$ cat src/rtl/rv_pipe_pkg.sv
// rv_pipe_pkg: shared pipeline types, defaults and field widths for the fetch stage
package rv_pipe_pkg;
   localparam int PC_W = 32;
   localparam int INSTR_W = 32;
   localparam int COUNT_W = 16;
   localparam logic [PC_W-1:0] RESET_PC_DEFAULT = '0;
   localparam logic [INSTR_W-1:0] NOP_INSTR_DEFAULT = '0;
   typedef enum logic [1:0] {BOOT, RUN, HALT} fetch_state_t;
   function automatic logic pc_bad(input logic [PC_W-1:0] pc, input logic [PC_W-1:0] max_pc);
      return (pc[1:0] != 2'b00) || (pc > max_pc);
   endfunction
endpackage

$ cat src/rtl/if_id_reg.sv
// if_id_reg: IF/ID pipeline register with load, hold and bubble controls (bubble wins over load)
module if_id_reg
   import rv_pipe_pkg::*;
#(
   parameter logic [INSTR_W-1:0] NOP_INSTR = NOP_INSTR_DEFAULT
) (
   input  logic               clk,
   input  logic               rst_n,
   input  logic               load,
   input  logic               bubble,
   input  logic [PC_W-1:0]    pc_in,
   input  logic [INSTR_W-1:0] instr_in,
   output logic [PC_W-1:0]    pc,
   output logic [INSTR_W-1:0] instr,
   output logic               valid
);
   always_ff @(posedge clk or negedge rst_n) begin
      if (!rst_n) begin
         pc    <= '0;
         instr <= NOP_INSTR;
         valid <= 1'b0;
      end else if (bubble) begin
         pc    <= pc_in;
         instr <= NOP_INSTR;
         valid <= 1'b0;
      end else if (load) begin
         pc    <= pc_in;
         instr <= instr_in;
         valid <= 1'b1;
      end
   end
endmodule

$ cat src/rtl/fetch_unit.sv
// fetch_unit: PC register and BOOT/RUN/HALT sequencer feeding the IF/ID register
module fetch_unit
   import rv_pipe_pkg::*;
#(
   parameter logic [PC_W-1:0]    RESET_PC  = RESET_PC_DEFAULT,
   parameter logic [PC_W-1:0]    MAX_PC    = 32'h0000_003C,
   parameter logic [INSTR_W-1:0] NOP_INSTR = NOP_INSTR_DEFAULT
) (
   input  logic               clk,
   input  logic               rst_n,
   input  logic               stall,
   input  logic               flush,
   input  logic [PC_W-1:0]    br_target,
   output logic [PC_W-1:0]    imem_addr,
   input  logic [INSTR_W-1:0] imem_rdata,
   output logic [PC_W-1:0]    ifid_pc,
   output logic [INSTR_W-1:0] ifid_instr,
   output logic               ifid_valid,
   output logic               fetch_fault,
   output logic [COUNT_W-1:0] fetch_count
);
   fetch_state_t state, state_n;
   logic [PC_W-1:0] pc, pc_n;
   logic load, bubble, fault_set, count_en;

   assign imem_addr = pc;

   always_ff @(posedge clk or negedge rst_n) begin
      if (!rst_n) begin
         state       <= BOOT;
         pc          <= RESET_PC;
         fetch_fault <= 1'b0;
         fetch_count <= '0;
      end else begin
         state       <= state_n;
         pc          <= pc_n;
         fetch_fault <= fetch_fault | fault_set;
         fetch_count <= (count_en && fetch_count != '1) ? fetch_count + 1'b1 : fetch_count;
      end
   end

   // In RUN: flush redirects first, a stall freezes, otherwise the PC is checked before it is fetched
   always_comb begin
      state_n   = state;
      pc_n      = pc;
      load      = 1'b0;
      bubble    = 1'b0;
      fault_set = 1'b0;
      count_en  = 1'b0;
      case (state)
         BOOT: begin
            bubble  = 1'b1;
            state_n = RUN;
         end
         RUN: begin
            if (flush) begin
               pc_n   = br_target;
               bubble = 1'b1;
            end else if (!stall) begin
               if (pc_bad(pc, MAX_PC)) begin
                  state_n   = HALT;
                  fault_set = 1'b1;
                  bubble    = 1'b1;
               end else begin
                  pc_n     = pc + 32'd4;
                  load     = 1'b1;
                  count_en = 1'b1;
               end
            end
         end
         default: begin
            bubble  = 1'b1;
            state_n = HALT;
         end
      endcase
   end

   if_id_reg #(.NOP_INSTR(NOP_INSTR)) u_if_id (
      .clk      (clk),
      .rst_n    (rst_n),
      .load     (load),
      .bubble   (bubble),
      .pc_in    (pc),
      .instr_in (imem_rdata),
      .pc       (ifid_pc),
      .instr    (ifid_instr),
      .valid    (ifid_valid)
   );
endmodule
$ cat config.mk
export PLATFORM = ihp-sg13g2
export DESIGN_NAME = fetch_unit
export DESIGN_NICKNAME = d
export VERILOG_FILES = /design/src/rtl/rv_pipe_pkg.sv /design/src/rtl/if_id_reg.sv /design/src/rtl/fetch_unit.sv
export SDC_FILE = /design/constraint.sdc
export NUM_CORES = 1
export LEC_CHECK = 0
export BUFFER_PORTS_ARGS = -buffer_cell sg13g2_buf_2
export CAP_MARGIN = 20
export CORE_UTILIZATION = 55
export CTS_CLUSTER_SIZE = 8
export DETAILED_ROUTE_END_ITERATION = 8
export PLACE_DENSITY = 0.87
export SLEW_MARGIN = 40
export SYNTH_ARGS = -nofsm -noshare
export SYNTH_HDL_FRONTEND = slang
export SYNTH_SLANG_ARGS = --single-unit
$ cat constraint.sdc
create_clock -name clk -period 2.13 [get_ports clk]
set_input_delay 0.426 -clock clk [delete_from_list [all_inputs] [get_ports clk]]
set_output_delay 0.426 -clock clk [all_outputs]
set_load 0.05 [all_outputs]
==> impl_metrics.tcl, run 1 <==
set metrics [dict create \
    status "finished, violations left" \
    violations "fanout limit" \
    yosysSeqAreaShare_pct 62.29 \
    clock.fmax_mhz 554.2 \
    clock_sinks 116 \
    synth_area_mm2 0.009125 \
    grt_util_all_layers_pct 10.97 \
    start_util_pct 57.08 \
    max_stage_delay_ns 0.38 \
    dpl.hpwl_um 16930 \
    clk_pin_slew_ns 0.03 \
    design.die.area_mm2 0.02683 \
    relSlewSlack_pct 85.18 \
    layout_min_cycle_time_ns 1.804 \
    synthCells 445 \
    die_w_um 163.8 \
    worst_slew_pin_slew_ns 0.3717 \
    critPathKind "reg2reg" \
    cp_slowest_cell "or4_1" \
    period_share_pct 84.71 \
    fin_setup_tns_ns 0 \
    clock_latency_ns 0.43 \
    drc 0 \
    r2r_end "imem_addr[31]" \
    ant_nets 0 \
    hold_path_end "imem_addr[6]" \
    synth_cell_types 30 \
    hold_buffers 0 \
    slew_viol_final 0 \
    setup_viol 0 \
    cp_max_fo 7 \
    critPathCaptureType "register" \
    worstPathCellList "nor4_1 -> nand4_1 -> or4_1 -> nand2_1 -> buf_1 -> mux2_1" \
    p_total_uw 4816 \
    p_per_area_mw_per_mm2 406.8 \
    vias 4329 \
    hp-start "br_target[6]" \
    grt_util_metal2_pct 26.92 \
    p_leak_uw 0.3482 \
    rr_startpoint "imem_addr[9]" \
    grt_start_max_net_pins 17 \
    fanout_violations 1 \
    grt_pass1_vias 4611 \
    drt_pass1_iterations 4 \
    cap_violations 0 \
    row_count 33 \
    routabilityCongestion 0.5743 \
    grt_util_metal3_pct 17.55 \
    yosys_most_used_dff "dfrbpq_1" \
    holdCritPathClass "in2reg" \
    ir_drop_mv 4.834 \
    r2r_slack_ns 0.33 \
    antenna_found_initial 0 \
    yosys_warnings 1 \
    cts.repair.resized 0 \
    taps 0 \
    io_buffers 181 \
    crit_required_ns 2.44 \
    startpoint "imem_addr[9]" \
    busiest_layer "Metal2" \
    syn_nets 513 \
    grt_overflow 0 \
    use_metal4_pct 0.4095 \
    ys_ff_latch 116 \
    pin_count 182 \
    routed_wl_um 22000 \
    drive_gt1_share_pct 33.66 \
    hold_ws_ns 0.1868 \
    fin_skew_ns 0.01457 \
    cts_buffers 49 \
    cts_tree "built" \
    cts_root_buf "buf_4" \
    final-hold-violation-count 0 \
    dieHeight_um 163.8 \
    syn2layout_area_growth_pct 29.73 \
    wire_per_inst_um 31.11 \
    rsz0062_at_grt "false" \
    cp_data_arrival_time_ns 2.12 \
    grt_pass1_wl_um 33130 \
    cts_setup_buffers 0 \
    viasPerCell 6.123 \
    htree_levels 5 \
    nNetsFinal 765 \
    start_kind "register" \
    syn_area_per_cell_um2 20.50 \
    worstHoldPathCells 3 \
    fin_util_pct 74.04 \
    dr.first_iter.drc_count 328 \
    rr_worst_depth 6 \
    core_area_mm2 0.01599 \
    cts_max_path_buffers 3 \
    diodes 0 \
]
==> sequential cells by signal, indices dropped and copies added (netlist names) <==
name,count
state,2
imem_addr,32
u_if_id.valid,1
u_if_id.pc,32
fetch_count,16
u_if_id.instr,32
fetch_fault,1
==> worst max-delay path, delay by kind of cell (launching register included) <==
kind	cells	cell delay (ns)
buffers and inverters	1	0.16
flip-flops	1	0.23
multiplexers	1	0.18
AND/OR/NAND/NOR	4	1.14
==> power breakdown <==
part / internal (µW) / switching [µW]
logic: 42.1 / 53.1
registers: 2910 / 0
clock network: 1130 / 681
==> routing by layer <==
| layer | wire length, µm | up-vias |
|---|---|---|
| Metal2 | 10730 | 2014 |
| Metal1 | - | 2181 |
| Metal3 | 10310 | 128 |
| Metal5 | 25 | - |
| Metal4 | 936 | 6 |
==> worst max-delay path by stage <==
stage,to,cells after the start,slack (ns)
after CTS,imem_addr[29],6,0.35
after global placement,imem_addr[31],6,0.43
final,imem_addr[31],6,0.33
after global routing,fetch_count[9],7,0.23
after detailed placement,imem_addr[29],6,0.36
after floorplan,fetch_count[6],7,0.66
==> cell usage after synthesis, types with 4 or more instances <==
cell type  count  area share [%]
dfrbpq_1     116              62
inv_1         45             2.7
mux2_1        45             8.9
a22oi_1       40             4.8
nand3_1       30             3.0
o21ai_1       23             2.3
buf_1         22             1.8
nand2_1       20             1.6
nand4_1       19             2.3
nor2_1         9            0.72
xnor2_1        9             1.4
nand2b_1       7            0.70
nor2b_1        7            0.70
nor4_1         7            0.84
or4_1          6            0.95
a21oi_1        5            0.50
buf_2          5            0.50
nor3_1         5            0.50
and2_1         4            0.40
or3_1          4            0.56
==> layout make-up <==
| class | instances | area [µm²] |
|---|---|---|
| flip-flops and latches | 116 | 5683 |
| fillers | 656 | 4150 |
| multi-input cells | 256 | 2977 |
| repair buffers | 229 | 2010 |
| clock buffers | 49 | 856.4 |
| inverters | 45 | 244.9 |
| clock inverters | 12 | 65.32 |
==> through the flow <==
stage / worst slack [ns] / instances / cell area [µm²]
after detailed placement: 0.3614 / 646 / 10920
final: 0.3256 / 707 / 11840
after global placement: 0.4285 / 646 / 10920
after CTS: 0.3525 / 707 / 11840
after floorplan: 0.6605 / 445 / 9125
after global routing: 0.2250 / 707 / 11840
==> layout by cell type, fill, tap and decap left out, types with 3 or more instances in the layout <==
master | synthesis | layout
a21oi_1 | 5 | 5
a22oi_1 | 40 | 40
and2_1 | 4 | 4
buf_1 | 22 | 45
buf_2 | 5 | 183
buf_4 | 1 | 33
buf_8 | 0 | 17
dfrbpq_1 | 116 | 116
inv_1 | 45 | 57
mux2_1 | 45 | 45
nand2_1 | 20 | 20
nand2b_1 | 7 | 7
nand3_1 | 30 | 30
nand4_1 | 19 | 19
nor2_1 | 9 | 9
nor2b_1 | 7 | 7
nor3_1 | 5 | 5
nor4_1 | 7 | 7
nor4_2 | 3 | 3
o21ai_1 | 23 | 23
or2_1 | 3 | 3
or3_1 | 4 | 4
or4_1 | 6 | 6
xnor2_1 | 9 | 9
==> kinds of logic after synthesis <==
kind of cell,after synthesis,synth area share (%)
buffers and inverters,73,5.091
XOR/XNOR,10,1.591
AND/OR/NAND/NOR,130,14.10
AO/OA/AOI/OAI,71,7.978
multiplexers,45,8.950
flip-flops,116,62.29
No activity file was read; power rests on OpenSTA's default activity.
==> run 2, diff against run 1 <==
CORE_UTILIZATION = 46   (was 55)
PLACE_DENSITY = 0.78   (was 0.87)
clock period = 1.65 ns   (was 2.13 ns; I/O delays follow)
==> impl_metrics.tcl, run 2 (synthesis gave the netlist of run 1 again) <==
set metrics [dict create \
    ir_drop_mv 16.03 \
    post_dp_cell_area_mm2 0.01115 \
    routed_wl_um 23040 \
    core_area_mm2 0.01907 \
    cap_violations 0 \
    grt_overflow 0 \
    holdCritPathClass "in2reg" \
    stdcell_area_mm2 0.01274 \
    relSlewSlack_pct 86.39 \
    grt_start_max_net_pins 17 \
    routabilityCongestion 0.5894 \
    period_share_pct 92.73 \
    grt_pass1_wl_um 34700 \
    clock_latency_ns 0.37 \
    taps 0 \
    dpl.hpwl_um 17560 \
    p_per_area_mw_per_mm2 621.7 \
    htree_levels 5 \
    fin_setup_tns_ns 0 \
    grt_util_metal2_pct 24.91 \
    row_count 36 \
    io_buffers 181 \
    fillers 857 \
    slew_viol_final 0 \
    die_w_um 175.8 \
    layoutNonFillerInstCount 728 \
    drive_gt1_share_pct 33.93 \
    syn2layout_area_growth_pct 39.57 \
    nNetsFinal 786 \
    cts_buffers 49 \
    placed_cells 667 \
    ant_nets 0 \
    start_util_pct 47.84 \
    antenna_found_initial 0 \
    cts_setup_buffers 0 \
    cts_tree "built" \
    layout_min_cycle_time_ns 1.530 \
    rsz0062_at_grt "false" \
    fanout_violations 1 \
    start_kind "register" \
    fin_skew_ns 0.01470 \
    clk_pin_slew_ns 0.03 \
    pin_count 182 \
    p_leak_uw 0.5081 \
    hold_ws_ns 0.1489 \
    setup_viol 0 \
    drc 0 \
    cts_root_buf "buf_8" \
    cp_max_fo 6 \
    design.die.area_mm2 0.03092 \
    busiest_layer "Metal2" \
    clock_sinks 116 \
    worst_slew_pin_slew_ns 0.3413 \
    wire_per_inst_um 31.65 \
    status "finished, violations left" \
    dr.first_iter.drc_count 250 \
    cts_max_path_buffers 3 \
    cp_slowest_cell "nor4_1" \
    grt_util_all_layers_pct 10.02 \
    use_metal4_pct 0.1899 \
    cp_data_arrival_time_ns 1.77 \
    vias 4504 \
    drt_pass1_iterations 4 \
    clock.fmax_mhz 653.6 \
    grt_pass1_vias 4701 \
    crit_required_ns 1.89 \
    max_stage_delay_ns 0.32 \
    critPathKind "reg2reg" \
    grt_util_metal3_pct 15.96 \
    cp_top_family "simple AND/OR/NAND/NOR gates" \
    critPathCaptureType "register" \
    final_common_cell "buf_2" \
    dieHeight_um 175.8 \
    viasPerCell 6.187 \
    worstPathCellList "nor4_1 -> nand2_2 -> or4_1 -> buf_1 -> buf_1 -> nand3_1 -> nand3_1" \
    critPathBufInv 2 \
    diodes 0 \
    violations "fanout limit" \
    layout_common_cells "186 x buf_2, 116 x dfrbpq_1, 58 x buf_1, 57 x inv_1, 45 x mux2_1" \
    final-hold-violation-count 0 \
]
[run 2: tightest hold or removal path, cell delays in order]
cell,delay (ns)
buf_2,0.06
a22oi_1,0.07
inv_1,0.03
[run 2: timing repair]
action	4_1_cts	5_1_grt
endpoints found under the setup margin	0	3
hold buffers	0	0
gates resized for setup	0	1
[run 2: layer usage]
layer | routed length (µm) | vias to the layer above
Metal5 | 2 | -
Metal4 | 939 | 4
Metal3 | 10760 | 166
Metal2 | 11340 | 2100
Metal1 | - | 2234
[run 2: final timing paths]
check | startpoint | end | slack (ns) | cells after the start
min reg2reg | u_if_id.pc[21] | u_if_id.pc[21] | 0.28 | 2
max | imem_addr[7] | imem_addr[18] | 0.12 | 7
max reg2reg | imem_addr[7] | imem_addr[18] | 0.12 | 7
min | imem_rdata[26] | u_if_id.instr[26] | 0.15 | 3
max in group asynchronous | rst_n | u_if_id.instr[23] | 0.97 | 3
min in group asynchronous | rst_n | imem_addr[18] | 0.21 | 1
[run 2: power by group]
| part | internal (µW) | switching, µW |
|---|---|---|
| clock | 2890 | 1140 |
| combinational | 56.1 | 69.6 |
| sequential | 3770 | 0 |
| total | 6710 | 1210 |
[run 2: cell type report]
type	count	area, µm²	area share (%)
Sequential cell	116	5683	44.62
Clock buffer	49	1504	11.81
Inverter	45	244.9	1.923
Clock inverter	12	65.32	0.5129
Multi-Input combinational cell	256	2988	23.46
Timing Repair Buffer	250	2250	17.67
[run 2: through the flow]
stage	power [µW]	worst slack [ns]	util, %
floorplan	3812	0.1805	-
global placement	3916	0.1595	58.49
detailed placement	3919	0.1325	58.49
CTS	7933	0.07501	66.71
global route	8107	0.01591	66.77
finish	7918	0.1199	66.77
==> run 3, diff against run 2 <==
CORE_UTILIZATION = 55   (was 46)
PLACE_DENSITY = 0.87   (was 0.78)
clock period = 1.95 ns   (was 1.65 ns; I/O delays follow)
==> impl_metrics.tcl, run 3 (synthesis gave the netlist of run 1 again) <==
set metrics [dict create \
    layout_min_cycle_time_ns 1.776 \
    fin_util_pct 74.44 \
    core_area_mm2 0.01599 \
    holdCritPathClass "in2reg" \
    cp_data_arrival_time_ns 2.07 \
    crit_top_cell "nand4_1" \
    fin_setup_tns_ns 0 \
    dpl.hpwl_um 17180 \
    wl_metal3_um 10200 \
    rsz0062_at_grt "false" \
    fanout_violations 1 \
    grt_pass1_wl_um 33400 \
    violations "fanout limit" \
    final-hold-violation-count 0 \
    p_total_uw 5263 \
    max_stage_delay_ns 0.36 \
    clock_sinks 116 \
    clock.fmax_mhz 563.0 \
    cts_max_path_buffers 3 \
    ir_drop_mv 7.501 \
    cts_root_buf "buf_4" \
    nNetsFinal 771 \
    post_dp_cell_area_mm2 0.01098 \
    htree_levels 5 \
    routed_wl_um 22150 \
    io_buffers 181 \
    r2r_slack_ns 0.17 \
    antenna_found_initial 0 \
    placed_cells 652 \
    setup_viol 0 \
    cp_top_family "simple AND/OR/NAND/NOR gates" \
    start_kind "register" \
    design.die.area_mm2 0.02683 \
    fin_skew_ns 0.009029 \
    cts.repair.resized 0 \
    slew_viol_final 0 \
    die_w_um 163.8 \
    diodes 0 \
    grt_pass1_vias 4597 \
    wl_metal4_um 771 \
    viasPerCell 6.187 \
    layoutNonFillerInstCount 713 \
    grt_overflow 0 \
    wire_per_inst_um 31.06 \
    wl_metal2_um 11170 \
    cts_buffers 49 \
    vias 4411 \
    dr.first_iter.drc_count 278 \
    start_util_pct 57.08 \
    period_share_pct 91.08 \
    row_count 33 \
    pin_count 182 \
    p_leak_uw 0.3387 \
    cts_setup_buffers 0 \
    critPathKind "reg2reg" \
    critPathCaptureType "register" \
    worstPathCellList "nor4_1 -> nand4_1 -> buf_1 -> nor4_2 -> nand4_1 -> xnor2_1" \
    drc 0 \
    cp_max_fo 8 \
    grt_util_all_layers_pct 11.14 \
    drive_gt1_share_pct 33.80 \
    clock_latency_ns 0.43 \
    status "finished, violations left" \
    taps 0 \
    dieHeight_um 163.8 \
    cp_slowest_cell "nor4_2" \
    worst_slew_pin_slew_ns 0.3837 \
    grt_start_max_net_pins 17 \
    cap_violations 0 \
    cts_tree "built" \
    stdcell_area_mm2 0.01190 \
    fillers 690 \
    clk_pin_slew_ns 0.04 \
    drt_pass1_iterations 4 \
    p_per_area_mw_per_mm2 442.2 \
    relSlewSlack_pct 84.70 \
    final_common_cell "buf_2" \
    critPathBufInv 1 \
    routabilityCongestion 0.5720 \
    hold_buffers 0 \
    ant_nets 0 \
    crit_required_ns 2.25 \
    layout_common_cells "185 x buf_2, 116 x dfrbpq_1, 57 x inv_1, 48 x buf_1, 45 x mux2_1" \
    syn2layout_area_growth_pct 30.42 \
]
-- run 3: layout make-up --
class                   instances  area [µm²]  area share, %
inverters                      45       244.9          2.058
flip-flops and latches        116        5683          47.75
clock buffers                  49       856.4          7.196
clock inverters                12       65.32         0.5489
repair buffers                235        2074          17.43
multi-input cells             256        2977          25.02
-- run 3: final timing paths --
path	depth (start not counted)	endpoint	start
setup / recovery	6	fetch_count[3]	imem_addr[9]
hold / removal	2	imem_addr[26]	br_target[26]
setup reg to reg	6	fetch_count[3]	imem_addr[9]
hold reg to reg	2	u_if_id.pc[17]	u_if_id.pc[17]
max in group asynchronous	3	u_if_id.valid	rst_n
min in group asynchronous	1	imem_addr[30]	rst_n
-- run 3: power breakdown --
group	internal [µW]	switching (µW)
logic	46.2	57.8
registers	3180	0
clock network	1230	747
total	4460	805
-- run 3: stage by stage --
stage,setup WS [ns],hold slack (ns)
6_report,0.1739,0.1515
5_1_grt,0.04413,0.1226
4_1_cts,0.2011,0.1421
3_5_place_dp,0.2504,0.2777
3_3_place_gp,0.3647,0.2747
2_1_floorplan,0.4805,0.3250
-- run 3: routing by layer --
metal / part of all wire, % / track usage, % / vias up
Metal2: 50 / 27.32 / 2066
Metal3: 46 / 17.92 / 144
Metal1: - / - / 2201
Metal4: 3.5 / 0.3412 / 0
Metal5: 0 / 0 / -
